$ cat config.mk
export PLATFORM = asap7
export DESIGN_NAME = block_offset_scheduler_flat
export DESIGN_NICKNAME = d
export VERILOG_FILES = /design/src/rtl/block_offset_scheduler_pkg.sv /design/src/rtl/block_offset_scheduler_if.sv /design/src/rtl/block_offset_scheduler_step.sv /design/src/rtl/block_offset_scheduler.sv /design/src/flat_wrapper.sv
export SDC_FILE = /design/constraint.sdc
export NUM_CORES = 1
export LEC_CHECK = 0
export ABC_AREA = 1
export BUFFER_PORTS_ARGS = -buffer_cell BUFx2_ASAP7_75t_R
export CORE_MARGIN = 1.2
export CORE_UTILIZATION = 30
export CORNER = TC
export CTS_CLUSTER_SIZE = 30
export DETAILED_ROUTE_END_ITERATION = 10
export HOLD_SLACK_MARGIN = 6.0
export PLACE_DENSITY = 0.59
export SETUP_SLACK_MARGIN = 20.0
export SLEW_MARGIN = 20
export SYNTH_ARGS = -nofsm -noshare
export SYNTH_HDL_FRONTEND = slang
export SYNTH_SLANG_ARGS = --single-unit
$ cat constraint.sdc
# times in ps, capacitances in fF
create_clock -name i_clk -period 1170 [get_ports i_clk]
set_input_delay 234 -clock i_clk [delete_from_list [all_inputs] [get_ports i_clk]]
set_output_delay 234 -clock i_clk [all_outputs]
set_load 5 [all_outputs]
$ cat src/rtl/block_offset_scheduler_pkg.sv
// Shared types for the block offset scheduler: grid geometry, offset vectors and FSM states.
package block_offset_scheduler_pkg;

    localparam int unsigned DIM = 4;
    localparam int unsigned BW  = 16;

    typedef logic [BW-1:0]    BOfs_t;
    typedef BOfs_t [DIM-1:0]  BVec_t;

    typedef enum logic [0:0] {
        StIdle,
        StRun
    } state_e;

endpackage

$ cat src/rtl/block_offset_scheduler_if.sv
// Configuration and block-offset handshake bundle for block_offset_scheduler.
interface block_offset_scheduler_if;
    import block_offset_scheduler_pkg::*;

    logic  cfg_rdy;
    logic  cfg_ack;
    BVec_t i_bend;
    BVec_t i_bstride;
    logic  bofs_rdy;
    logic  bofs_ack;
    BVec_t o_bofs;
    logic  o_last;

    modport master (
        output cfg_rdy, i_bend, i_bstride, bofs_ack,
        input  cfg_ack, bofs_rdy, o_bofs, o_last
    );

    modport slave (
        input  cfg_rdy, i_bend, i_bstride, bofs_ack,
        output cfg_ack, bofs_rdy, o_bofs, o_last
    );

endinterface

$ cat src/rtl/block_offset_scheduler_step.sv
// Single-dimension stepper: advances one offset by its stride and carries out on wrap.
module block_offset_step
    import block_offset_scheduler_pkg::*;
(
    input  BOfs_t ofs_i,
    input  BOfs_t stride_i,
    input  BOfs_t bend_i,
    input  logic  carry_i,
    output BOfs_t ofs_nxt_o,
    output logic  carry_o
);

    logic [BW:0] sum;
    logic        wrap;

    always_comb begin
        // One extra bit so ofs+stride near 2^BW cannot alias back below bend.
        sum       = {1'b0, ofs_i} + {1'b0, stride_i};
        wrap      = (stride_i == '0) || (sum >= {1'b0, bend_i});
        ofs_nxt_o = ofs_i;
        carry_o   = 1'b0;
        if (carry_i) begin
            carry_o   = wrap;
            ofs_nxt_o = wrap ? '0 : sum[BW-1:0];
        end
    end

endmodule

$ cat src/rtl/block_offset_scheduler.sv
// Walks an N-D block grid row-major and emits one offset vector per bofs transfer.
// Optional transfer counter o_bcount enabled by BLOCK_OFFSET_SCHEDULER_COUNT_EN.
module block_offset_scheduler
    import block_offset_scheduler_pkg::*;
(
    input  logic i_clk,
    input  logic i_rst,
    block_offset_scheduler_if.slave bus
`ifdef BLOCK_OFFSET_SCHEDULER_COUNT_EN
    ,
    output logic [31:0] o_bcount
`endif
);

    state_e state_q, state_d;
    logic   rdy_q, rdy_d;
    BVec_t  ofs_q, ofs_d;
    BVec_t  bend_q, bend_d;
    BVec_t  stride_q, stride_d;

    logic   carry [DIM+1];
    BOfs_t  ofs_nxt [DIM];
    BVec_t  ofs_step;
    logic   last;
    logic   cfg_empty;
    logic   cfg_ack;

    // Innermost dimension always steps; the carry out of dim 0 means the whole grid wraps.
    assign carry[DIM] = 1'b1;

    for (genvar g = 0; g < DIM; g++) begin : gen_step
        block_offset_step u_step (
            .ofs_i     (ofs_q[g]),
            .stride_i  (stride_q[g]),
            .bend_i    (bend_q[g]),
            .carry_i   (carry[g+1]),
            .ofs_nxt_o (ofs_nxt[g]),
            .carry_o   (carry[g])
        );
    end

    assign last = carry[0];

    always_comb begin
        cfg_empty = 1'b0;
        ofs_step  = '0;
        for (int d = 0; d < DIM; d++) begin
            if (bus.i_bend[d] == '0) cfg_empty = 1'b1;
            ofs_step[d] = ofs_nxt[d];
        end
    end

    always_comb begin
        state_d  = state_q;
        rdy_d    = rdy_q;
        ofs_d    = ofs_q;
        bend_d   = bend_q;
        stride_d = stride_q;
        cfg_ack  = 1'b0;
        unique case (state_q)
            StIdle: begin
                if (bus.cfg_rdy) begin
                    cfg_ack  = 1'b1;
                    bend_d   = bus.i_bend;
                    stride_d = bus.i_bstride;
                    ofs_d    = '0;
                    if (!cfg_empty) begin
                        state_d = StRun;
                        rdy_d   = 1'b1;
                    end
                end
            end
            StRun: begin
                if (bus.bofs_ack) begin
                    if (last) begin
                        state_d = StIdle;
                        rdy_d   = 1'b0;
                        ofs_d   = '0;
                    end else begin
                        ofs_d = ofs_step;
                    end
                end
            end
            default: state_d = StIdle;
        endcase
    end

    always_ff @(posedge i_clk) begin
        if (!i_rst) begin
            state_q  <= StIdle;
            rdy_q    <= 1'b0;
            ofs_q    <= '0;
            bend_q   <= '0;
            stride_q <= '0;
        end else begin
            state_q  <= state_d;
            rdy_q    <= rdy_d;
            ofs_q    <= ofs_d;
            bend_q   <= bend_d;
            stride_q <= stride_d;
        end
    end

    assign bus.cfg_ack  = cfg_ack;
    assign bus.bofs_rdy = rdy_q;
    assign bus.o_bofs   = ofs_q;
    // Latched geometry is meaningless while idle, so last is qualified by rdy.
    assign bus.o_last   = rdy_q & last;

`ifdef BLOCK_OFFSET_SCHEDULER_COUNT_EN
    logic [31:0] bcount_q, bcount_d;

    always_comb begin
        bcount_d = bcount_q;
        if (cfg_ack) begin
            bcount_d = '0;
        end else if (rdy_q && bus.bofs_ack && (bcount_q != 32'hFFFF_FFFF)) begin
            bcount_d = bcount_q + 32'd1;
        end
    end

    always_ff @(posedge i_clk) begin
        if (!i_rst) bcount_q <= '0;
        else        bcount_q <= bcount_d;
    end

    assign o_bcount = bcount_q;
`endif

endmodule

$ cat src/flat_wrapper.sv
// flat-port wrapper written by rule: the top's interface ports become plain ports
module block_offset_scheduler_flat import block_offset_scheduler_pkg::*;
  (i_clk, i_rst, bus_cfg_rdy, bus_i_bend, bus_i_bstride, bus_bofs_ack, bus_cfg_ack, bus_bofs_rdy, bus_o_bofs, bus_o_last);
  block_offset_scheduler_if bus_i ();
  input  logic i_clk;
  input  logic i_rst;
  input wire logic [$bits(bus_i.cfg_rdy)-1:0] bus_cfg_rdy;
  input wire logic [$bits(bus_i.i_bend)-1:0] bus_i_bend;
  input wire logic [$bits(bus_i.i_bstride)-1:0] bus_i_bstride;
  input wire logic [$bits(bus_i.bofs_ack)-1:0] bus_bofs_ack;
  output wire logic [$bits(bus_i.cfg_ack)-1:0] bus_cfg_ack;
  output wire logic [$bits(bus_i.bofs_rdy)-1:0] bus_bofs_rdy;
  output wire logic [$bits(bus_i.o_bofs)-1:0] bus_o_bofs;
  output wire logic [$bits(bus_i.o_last)-1:0] bus_o_last;
  assign bus_i.cfg_rdy = bus_cfg_rdy;
  assign bus_i.i_bend = bus_i_bend;
  assign bus_i.i_bstride = bus_i_bstride;
  assign bus_i.bofs_ack = bus_bofs_ack;
  assign bus_cfg_ack = bus_i.cfg_ack;
  assign bus_bofs_rdy = bus_i.bofs_rdy;
  assign bus_o_bofs = bus_i.o_bofs;
  assign bus_o_last = bus_i.o_last;
  block_offset_scheduler u_core (.i_clk(i_clk), .i_rst(i_rst), .bus(bus_i));
endmodule
==> qor.csv, run 1 <==
stage,metric,value,unit
global_routing,vias in the first global route,18000,
global_routing,maximum number of pins on one net before global-route repair,140,
synthesis,Synth Instances,2211,
status,run status,finished clean,
drt,initial detailed-routing violation count,213,
critical_path,Worst Path Arrival,641,ps
sta,setup skew after layout,8.41,ps
global_routing,remaining global-route overflow,0,
synthesis,Synthesized Nets,2347,
drt,DR WL/cell,2.59,µm
floorplanning,chip height,31.6,µm
critical_path,required time at the worst-slack endpoint,936,ps
synthesis,average cell area after synthesis,0.116,µm²
critical_path,Crit Path Category,reg2out,
sta,final critical-path required period,875,ps
power,worst voltage drop across the vdd grid,1390,µV
floorplanning,initial core utilization,0.304,
drt,first drt pass iteration count,4,
drt,drt via density,7.29,
cells_and_area,n_diodes,0,
floorplanning,cell row count,107,
drt,routed wire length,6830,µm
placed_design,number of buffers inserted by port buffering,198,
critical_path,"Largest stage delay, worst path",74,ps
global_routing,total global routing track utilization,0.0824,
cells_and_area,share of layout cells above drive strength 1,0.283,
cells_and_area,most frequent cells in the layout,"INVx1_ASAP7_75t_R, NAND2x1_ASAP7_75t_R, AOI21x1_ASAP7_75t_R",
cells_and_area,most common library cell in the layout ignoring fill and taps,INVx1_ASAP7_75t_R,
clocking,Root Buffer Master,BUFx8_ASAP7_75t_R,
synthesis,post-synthesis instance area,256,µm²
clocking,worst-skew pair later-pin latency,86,ps
clocking,count of instances resized after the clock tree is built,0,
synthesis,Synth Warn #,1,
critical_path,crit path launch type,flop,
clocking,number of H-tree branching levels,4,
clocking,post-CTS setup repair buffer count,0,
clocking,largest buffer count on any clock path,2,
sta,relative max-transition margin,0.307,
placed_design,HPWL Detailed,5450,µm
floorplanning,Die ar.,999,µm²
drt,number of nets still failing antenna checks after routing,0,
sta,ratio of final minimum period to clock period,0.748,
sta,minimum hold slack,57.4,ps
drt,DRC violation count after routing,0,
floorplanning,width of the die,31.6,µm
clocking,TritonCTS sink count,194,
cells_and_area,layout overhead on the synthesized area,9.81,%
worst_hold_path,type of the worst min-delay path,reg2reg,
placed_design,Final GP Congestion,0.580,
flow_run,Max-cap violations,0,
clocking,post-CTS clock slew at the launch and capture registers of the worst setup and hold paths,16,ps
cells_and_area,NumNets Final,2489,
cells_and_area,Filler cells,4054,
clocking,TritonCTS Buffers,17,
clocking,number of hold buffers added after CTS,0,
critical_path,Top delay family on crit path,simple AND/OR/NAND/NOR gates,
critical_path,"Top cell by count, worst path",NOR2x1_ASAP7_75t_R,
power,power density over the cells,2690,nW/µm²
sta,Final Hold Viols,0,
sta,final number of max-transition violations,0,
floorplanning,Core Area,841,µm²
sta,maximum clock frequency,1140,MHz
floorplanning,count of pins on the block boundary,199,
synthesis,sequential area share after synthesis,0.221,
critical_path,largest fanout of any net on the critical path,5,
clocking,CTS tree,built,
global_routing,global-route wire length before repair,10200,µm
critical_path,number of buffers and inverters on the critical path,3,
sta,sum of negative setup slack,0,ps
critical_path,cells along the critical path,NOR2x1 -> FAx1 -> INVx1 -> AOI211x1 -> NOR2x1 -> NAND3x1 -> INVx1 -> OAI21x1 -> AOI21x1 -> NOR2x1 -> NOR2x1 -> AOI21x1 -> OAI21x1 -> AOI21x1 -> NOR3x1 -> NAND2x1 -> NOR2x1 -> BUFx2,
sta,final-report setup violation count,0,
sta,transition time of the tightest slew-check pin,222,ps
synthesis,number of synthesized register bits,194,
power,Static Leakage,236,nW
drt,number of vias in the routed layout,19200,
critical_path,Critical Path Slowest Stage Cell,DFFHQNx1_ASAP7_75t_R,
synthesis,number of unique standard cell types used by synthesis,38,
critical_path,critical path endpoint category,primary output,
sta,RSZ-0062 raised after global routing,no,
## Yosys cell counts
cell | instances | share of area
AO22x1_ASAP7_75t_R | 4 | 0.0021
DFFHQNx1_ASAP7_75t_R | 194 | 0.22
AND2x2_ASAP7_75t_R | 53 | 0.018
OR2x2_ASAP7_75t_R | 3 | 0.0010
NOR3x1_ASAP7_75t_R | 41 | 0.026
AO21x1_ASAP7_75t_R | 47 | 0.016
XOR2x2_ASAP7_75t_R | 78 | 0.049
MAJx2_ASAP7_75t_R | 6 | 0.0031
OR4x1_ASAP7_75t_R | 11 | 0.0044
AO221x1_ASAP7_75t_R | 1 | 0.00057
AND5x1_ASAP7_75t_R | 6 | 0.0027
NOR2x1_ASAP7_75t_R | 236 | 0.081
AND4x1_ASAP7_75t_R | 9 | 0.0036
INVx1_ASAP7_75t_R | 294 | 0.050
AND3x1_ASAP7_75t_R | 24 | 0.0082
INVx2_ASAP7_75t_R | 10 | 0.0023
XNOR2x2_ASAP7_75t_R | 36 | 0.023
NAND3x1_ASAP7_75t_R | 25 | 0.016
OA22x2_ASAP7_75t_R | 1 | 0.00057
AOI22x1_ASAP7_75t_R | 2 | 0.0011
AOI211x1_ASAP7_75t_R | 11 | 0.0075
NAND2x2_ASAP7_75t_R | 23 | 0.013
INVx4_ASAP7_75t_R | 1 | 0.00034
BUFx4f_ASAP7_75t_R | 5 | 0.0023
BUFx12f_ASAP7_75t_R | 1 | 0.0010
OAI22x1_ASAP7_75t_R | 5 | 0.0028
OR5x1_ASAP7_75t_R | 7 | 0.0032
BUFx2_ASAP7_75t_R | 58 | 0.017
NAND2x1_ASAP7_75t_R | 286 | 0.098
AOI21x1_ASAP7_75t_R | 250 | 0.11
OA211x2_ASAP7_75t_R | 55 | 0.025
FAx1_ASAP7_75t_R | 4 | 0.0032
OAI21x1_ASAP7_75t_R | 224 | 0.10
OA21x2_ASAP7_75t_R | 146 | 0.058
NOR2x2_ASAP7_75t_R | 14 | 0.0080
BUFx6f_ASAP7_75t_R | 10 | 0.0057
BUFx3_ASAP7_75t_R | 15 | 0.0051
OR3x1_ASAP7_75t_R | 15 | 0.0051
## per-stage QoR
stage | cells | util | total power, mW | area, µm² | setup slack [ps]
2_1_floorplan | 2211 | - | 0.504 | 256 | 441
3_3_place_gp | 2597 | 0.323 | 0.542 | 271 | 393
3_5_place_dp | 2597 | 0.323 | 0.544 | 271 | 378
4_1_cts | 2628 | 0.332 | 0.759 | 279 | 277
5_1_grt | 2633 | 0.334 | 0.782 | 281 | 248
6_report | 2633 | 0.334 | 0.755 | 281 | 295
## per-layer routing
layer  global-route usage  wire (µm)
M2                  0.191       2820
M3                  0.167       3330
M4                 0.0224        509
M5                 0.0191        174
M6                      0          0
M7                      0          0
## path summary, 6_finish.rpt
path                       start               endpoint  slack (ps)  cells past startpoint
max reg2reg  u_core.stride_q[48]  u_core.bus.o_bofs[34]         469                     19
min             u_core.bend_q[2]       u_core.bend_q[2]          57                      1
min reg2reg     u_core.bend_q[2]       u_core.bend_q[2]          57                      1
max          u_core.stride_q[48]             bus_o_last         295                     18
## layout make-up
type	count	area, µm²	area share
Multi-Input combinational cell	1623	178	0.633
Sequential cell	194	56.6	0.201
Clock buffer	20	6.30	0.0224
Timing Repair Buffer	212	16.8	0.0599
Tap cell	268	7.81	0.0278
Inverter	305	13.6	0.0485
Clock inverter	11	1.90	0.00675
## flip-flops by register name, summed over array words and instances (netlist names)
name                 count
u_core.bend_q           64
u_core.bus.bofs_rdy      1
u_core.bus.o_bofs       64
u_core.state_q           1
u_core.stride_q         64
## report_power, final
| part | switching (mW) | total [mW] | internal [mW] |
|---|---|---|---|
| Clock | 0.0936 | 0.216 | 0.122 |
| Sequential | 0.0243 | 0.242 | 0.218 |
| Combinational | 0.184 | 0.297 | 0.113 |
| Total | 0.302 | 0.755 | 0.453 |
## kinds of logic (layout without fill, tap and decap cells)
kind of cell             Yosys count  in the layout  share of synthesized area
AO/OA/AOI/OAI                    746            746                      0.330
XOR/XNOR                         114            114                     0.0715
adder cells (fa/ha/maj)           10             10                    0.00627
buffers and inverters            394            548                     0.0836
flip-flops                       194            194                      0.221
AND/OR/NAND/NOR                  753            753                      0.287
No activity file was read; power rests on OpenSTA's default activity.
==> run 2, diff against run 1 <==
--- a/config.mk
+++ b/config.mk
@@ -13,7 +13,7 @@
 export CTS_CLUSTER_SIZE = 30
 export DETAILED_ROUTE_END_ITERATION = 10
 export HOLD_SLACK_MARGIN = 6.0
-export PLACE_DENSITY = 0.59
+export PLACE_DENSITY = 0.61
 export SETUP_SLACK_MARGIN = 20.0
 export SLEW_MARGIN = 20
 export SYNTH_ARGS = -nofsm -noshare
==> constraint.sdc (replaced) <==
# times in ps, capacitances in fF
create_clock -name i_clk -period 710 [get_ports i_clk]
set_input_delay 142 -clock i_clk [delete_from_list [all_inputs] [get_ports i_clk]]
set_output_delay 142 -clock i_clk [all_outputs]
set_load 5 [all_outputs]
==> qor.csv, run 2 (same netlist as run 1, synthesis figures left out) <==
stage,metric,value,unit,change
drt,first drt pass iteration count,4,,unchanged
critical_path,Crit Path Category,reg2out,,unchanged
global_routing,M2 Track Usage GR,0.197,,was 0.191
drt,number of nets still failing antenna checks after routing,0,,unchanged
critical_path,crit path launch type,flop,,unchanged
clocking,largest buffer count on any clock path,2,,unchanged
global_routing,remaining global-route overflow,0,,unchanged
global_routing,routing layer with the top usage in global route,M2,,unchanged
status,run status,"finished, violations left",,was finished clean
cells_and_area,most common library cell in the layout ignoring fill and taps,INVx1_ASAP7_75t_R,,unchanged
sta,final-report setup violation count,1,,was 0
global_routing,global-route wire length before repair,10100,µm,was 10200 µm
sta,minimum hold slack,57.8,ps,was 57.4 ps
critical_path,Worst Path Arrival,568,ps,was 641 ps
flow_run,Max-cap violations,0,,unchanged
sta,RSZ-0062 raised after global routing,yes,,was no
clocking,TritonCTS sink count,194,,unchanged
clocking,number of H-tree branching levels,4,,unchanged
power,internal power consumption,0.745,mW,was 0.453 mW
sta,final number of max-transition violations,0,,unchanged
sta,transition time of the tightest slew-check pin,250,ps,was 222 ps
sta,final critical-path required period,710,ps,
placed_design,number of cells after detailed placement,2606,,was 2597
worst_hold_path,Worst Hold Path Cells,1,,unchanged
cells_and_area,NumNets Final,2535,,was 2489
clocking,worst-skew pair later-pin latency,89,ps,was 86 ps
drt,number of vias in the routed layout,19300,,was 19200
drt,routed wire length,6760,µm,was 6830 µm
cells_and_area,most frequent cells in the layout,"INVx1_ASAP7_75t_R, NAND2x1_ASAP7_75t_R, AOI21x1_ASAP7_75t_R",,unchanged
critical_path,reg2reg path depth,23,,was 19
floorplanning,chip height,31.6,µm,unchanged
clocking,TritonCTS Buffers,17,,unchanged
clocking,Root Buffer Master,BUFx8_ASAP7_75t_R,,unchanged
floorplanning,Core Area,841,µm²,unchanged
clocking,CTS tree,built,,unchanged
power,Psw,0.506,mW,was 0.302 mW
global_routing,total global routing track utilization,0.0820,,was 0.0824
cells_and_area,layout overhead on the synthesized area,11.6,%,was 9.81%
worst_hold_path,type of the worst min-delay path,reg2reg,,unchanged
drt,DRC violation count after routing,0,,unchanged
floorplanning,width of the die,31.6,µm,unchanged
placed_design,number of buffers inserted by port buffering,198,,unchanged
cells_and_area,Filler cells,4212,,was 4054
global_routing,maximum number of pins on one net before global-route repair,70,,was 140
power,Clock Power Share,0.284,,was 0.286
power,power density over the cells,4380,nW/µm²,was 2690 nW/µm²
critical_path,critical path endpoint category,primary output,,unchanged
power,register share of total power,0.317,,was 0.321
global_routing,M4 usage in global routing,0.0241,,was 0.0224
floorplanning,count of pins on the block boundary,199,,unchanged
cells_and_area,final standard cell count with taps included and fillers excluded,2679,,was 2633
drt,DR WL/cell,2.52,µm,was 2.59 µm
critical_path,required time at the worst-slack endpoint,568,ps,was 936 ps
floorplanning,cell row count,107,,unchanged
sta,relative max-transition margin,0.217,,was 0.307
sta,ratio of final minimum period to clock period,1.00,,
drt,drt via density,7.20,,was 7.29
drt,initial detailed-routing violation count,236,,was 213
placed_design,placement-stage cell area,272,µm²,was 271 µm²
power,combinational share of power,0.399,,was 0.393
cells_and_area,share of layout cells above drive strength 1,0.304,,was 0.283
status,failing checks,setup timing,,
power,total power,1.25,mW,was 0.755 mW
cells_and_area,design area,285,µm²,was 281 µm²
floorplanning,Die ar.,999,µm²,unchanged
critical_path,largest fanout of any net on the critical path,4,,was 5
global_routing,GR Util M3,0.158,,was 0.167
floorplanning,initial core utilization,0.304,,unchanged
power,worst voltage drop across the vdd grid,2360,µV,was 1390 µV
cells_and_area,n_diodes,0,,unchanged
clocking,post-CTS clock slew at the launch and capture registers of the worst setup and hold paths,16,ps,about the same
cells_and_area,Post-Route Utilization,0.339,,was 0.334
power,Static Leakage,243,nW,was 236 nW
sta,PnR worst setup slack,-0.299,ps,was 295 ps
power,switch share,0.404,,was 0.400
placed_design,Final GP Congestion,0.588,,was 0.580
sta,setup skew after layout,11.2,ps,was 8.41 ps
clocking,number of hold buffers added after CTS,0,,unchanged
global_routing,vias in the first global route,17700,,was 18000
placed_design,HPWL Detailed,5380,µm,was 5450 µm
sta,Final Hold Viols,0,,unchanged
sta,maximum clock frequency,1410,MHz,
[run 2: cell types whose count changed in the layout (fill, tap and decap cells not counted), moves of 3 or more]
cell / previous run / this run
BUFx24_ASAP7_75t_R: 4 / 1
BUFx3_ASAP7_75t_R: 8 / 56
DFFHQNx1_ASAP7_75t_R: 194 / 183
DFFHQNx2_ASAP7_75t_R: 0 / 11
INVx8_ASAP7_75t_R: 3 / 0
NAND2x1_ASAP7_75t_R: 286 / 283
NAND2x2_ASAP7_75t_R: 23 / 26
[run 2: timing repair]
action	in CTS	in global routing
cloned	0	0
gates resized for setup	15	3
pin swaps	27	11
endpoints found under the hold margin	0	0
endpoints found under the setup margin	1	1
setup buffers	34	8
[run 2: worst paths after layout]
kind,endpoint,slack [ps],startpoint
setup / recovery,bus_o_last,-0.3,u_core.stride_q[32]
hold / removal,u_core.bend_q[2],58,u_core.bend_q[2]
setup reg to reg,u_core.bus.o_bofs[30],124,u_core.stride_q[32]
hold reg to reg,u_core.bend_q[2],58,u_core.bend_q[2]
[run 2: power groups by stage]
| stage | clock network [mW] | logic [mW] | registers (mW) |
|---|---|---|---|
| 2_1_floorplan | 0 | 0.435 | 0.395 |
| 3_3_place_gp | 0 | 0.489 | 0.409 |
| 3_5_place_dp | 0 | 0.489 | 0.409 |
| 4_1_cts | 0.361 | 0.501 | 0.398 |
| 5_1_grt | 0.372 | 0.525 | 0.399 |
| 6_report | 0.355 | 0.499 | 0.397 |
[run 2: final cells by class]
cell class	count	area, µm²	area share
clock inverter	12	3.13	0.0110
inverter	305	13.6	0.0478
multi-input combinational	1623	178	0.624
timing repair buffer	258	20.0	0.0701
clock buffer	19	5.95	0.0208
sequential	194	56.7	0.199
tap	268	7.81	0.0274
[run 2: through the flow]
stage                     setup WS (ps)  TNS (ps)
after floorplan                    73.0         0
after global placement             34.1         0
after detailed placement           29.4         0
after CTS                         -17.8     -17.8
after global routing              -34.6     -34.6
final                            -0.299    -0.299
[run 2: critical path: stages, from the launching register on]
cell	delay, ps
DFFHQNx1_ASAP7_75t_R	57
NOR2x1_ASAP7_75t_R	21
INVx2_ASAP7_75t_R	12
FAx1_ASAP7_75t_R	48
INVx1_ASAP7_75t_R	29
AOI21x1_ASAP7_75t_R	20
OAI21x1_ASAP7_75t_R	16
OAI21x1_ASAP7_75t_R	29
BUFx3_ASAP7_75t_R	26
NOR2x1_ASAP7_75t_R	10
OAI21x1_ASAP7_75t_R	21
NAND2x1_ASAP7_75t_R	13
NOR2x1_ASAP7_75t_R	18
AOI21x1_ASAP7_75t_R	13
NAND2x1_ASAP7_75t_R	17
NAND2x1_ASAP7_75t_R	12
AOI21x1_ASAP7_75t_R	18
NOR2x2_ASAP7_75t_R	16
NOR3x1_ASAP7_75t_R	20
NAND2x1_ASAP7_75t_R	19
NOR2x1_ASAP7_75t_R	19
BUFx3_ASAP7_75t_R	28
[run 2: per-layer routing]
| layer | vias up | routed length (µm) | part of all wire |
|---|---|---|---|
| M1 | 7633 | - | - |
| M2 | 10700 | 2880 | 0.43 |
| M3 | 802 | 3150 | 0.47 |
| M4 | 146 | 538 | 0.080 |
| M5 | 0 | 188 | 0.028 |
| M6 | 0 | 0 | 0 |
| M7 | - | 0 | 0 |
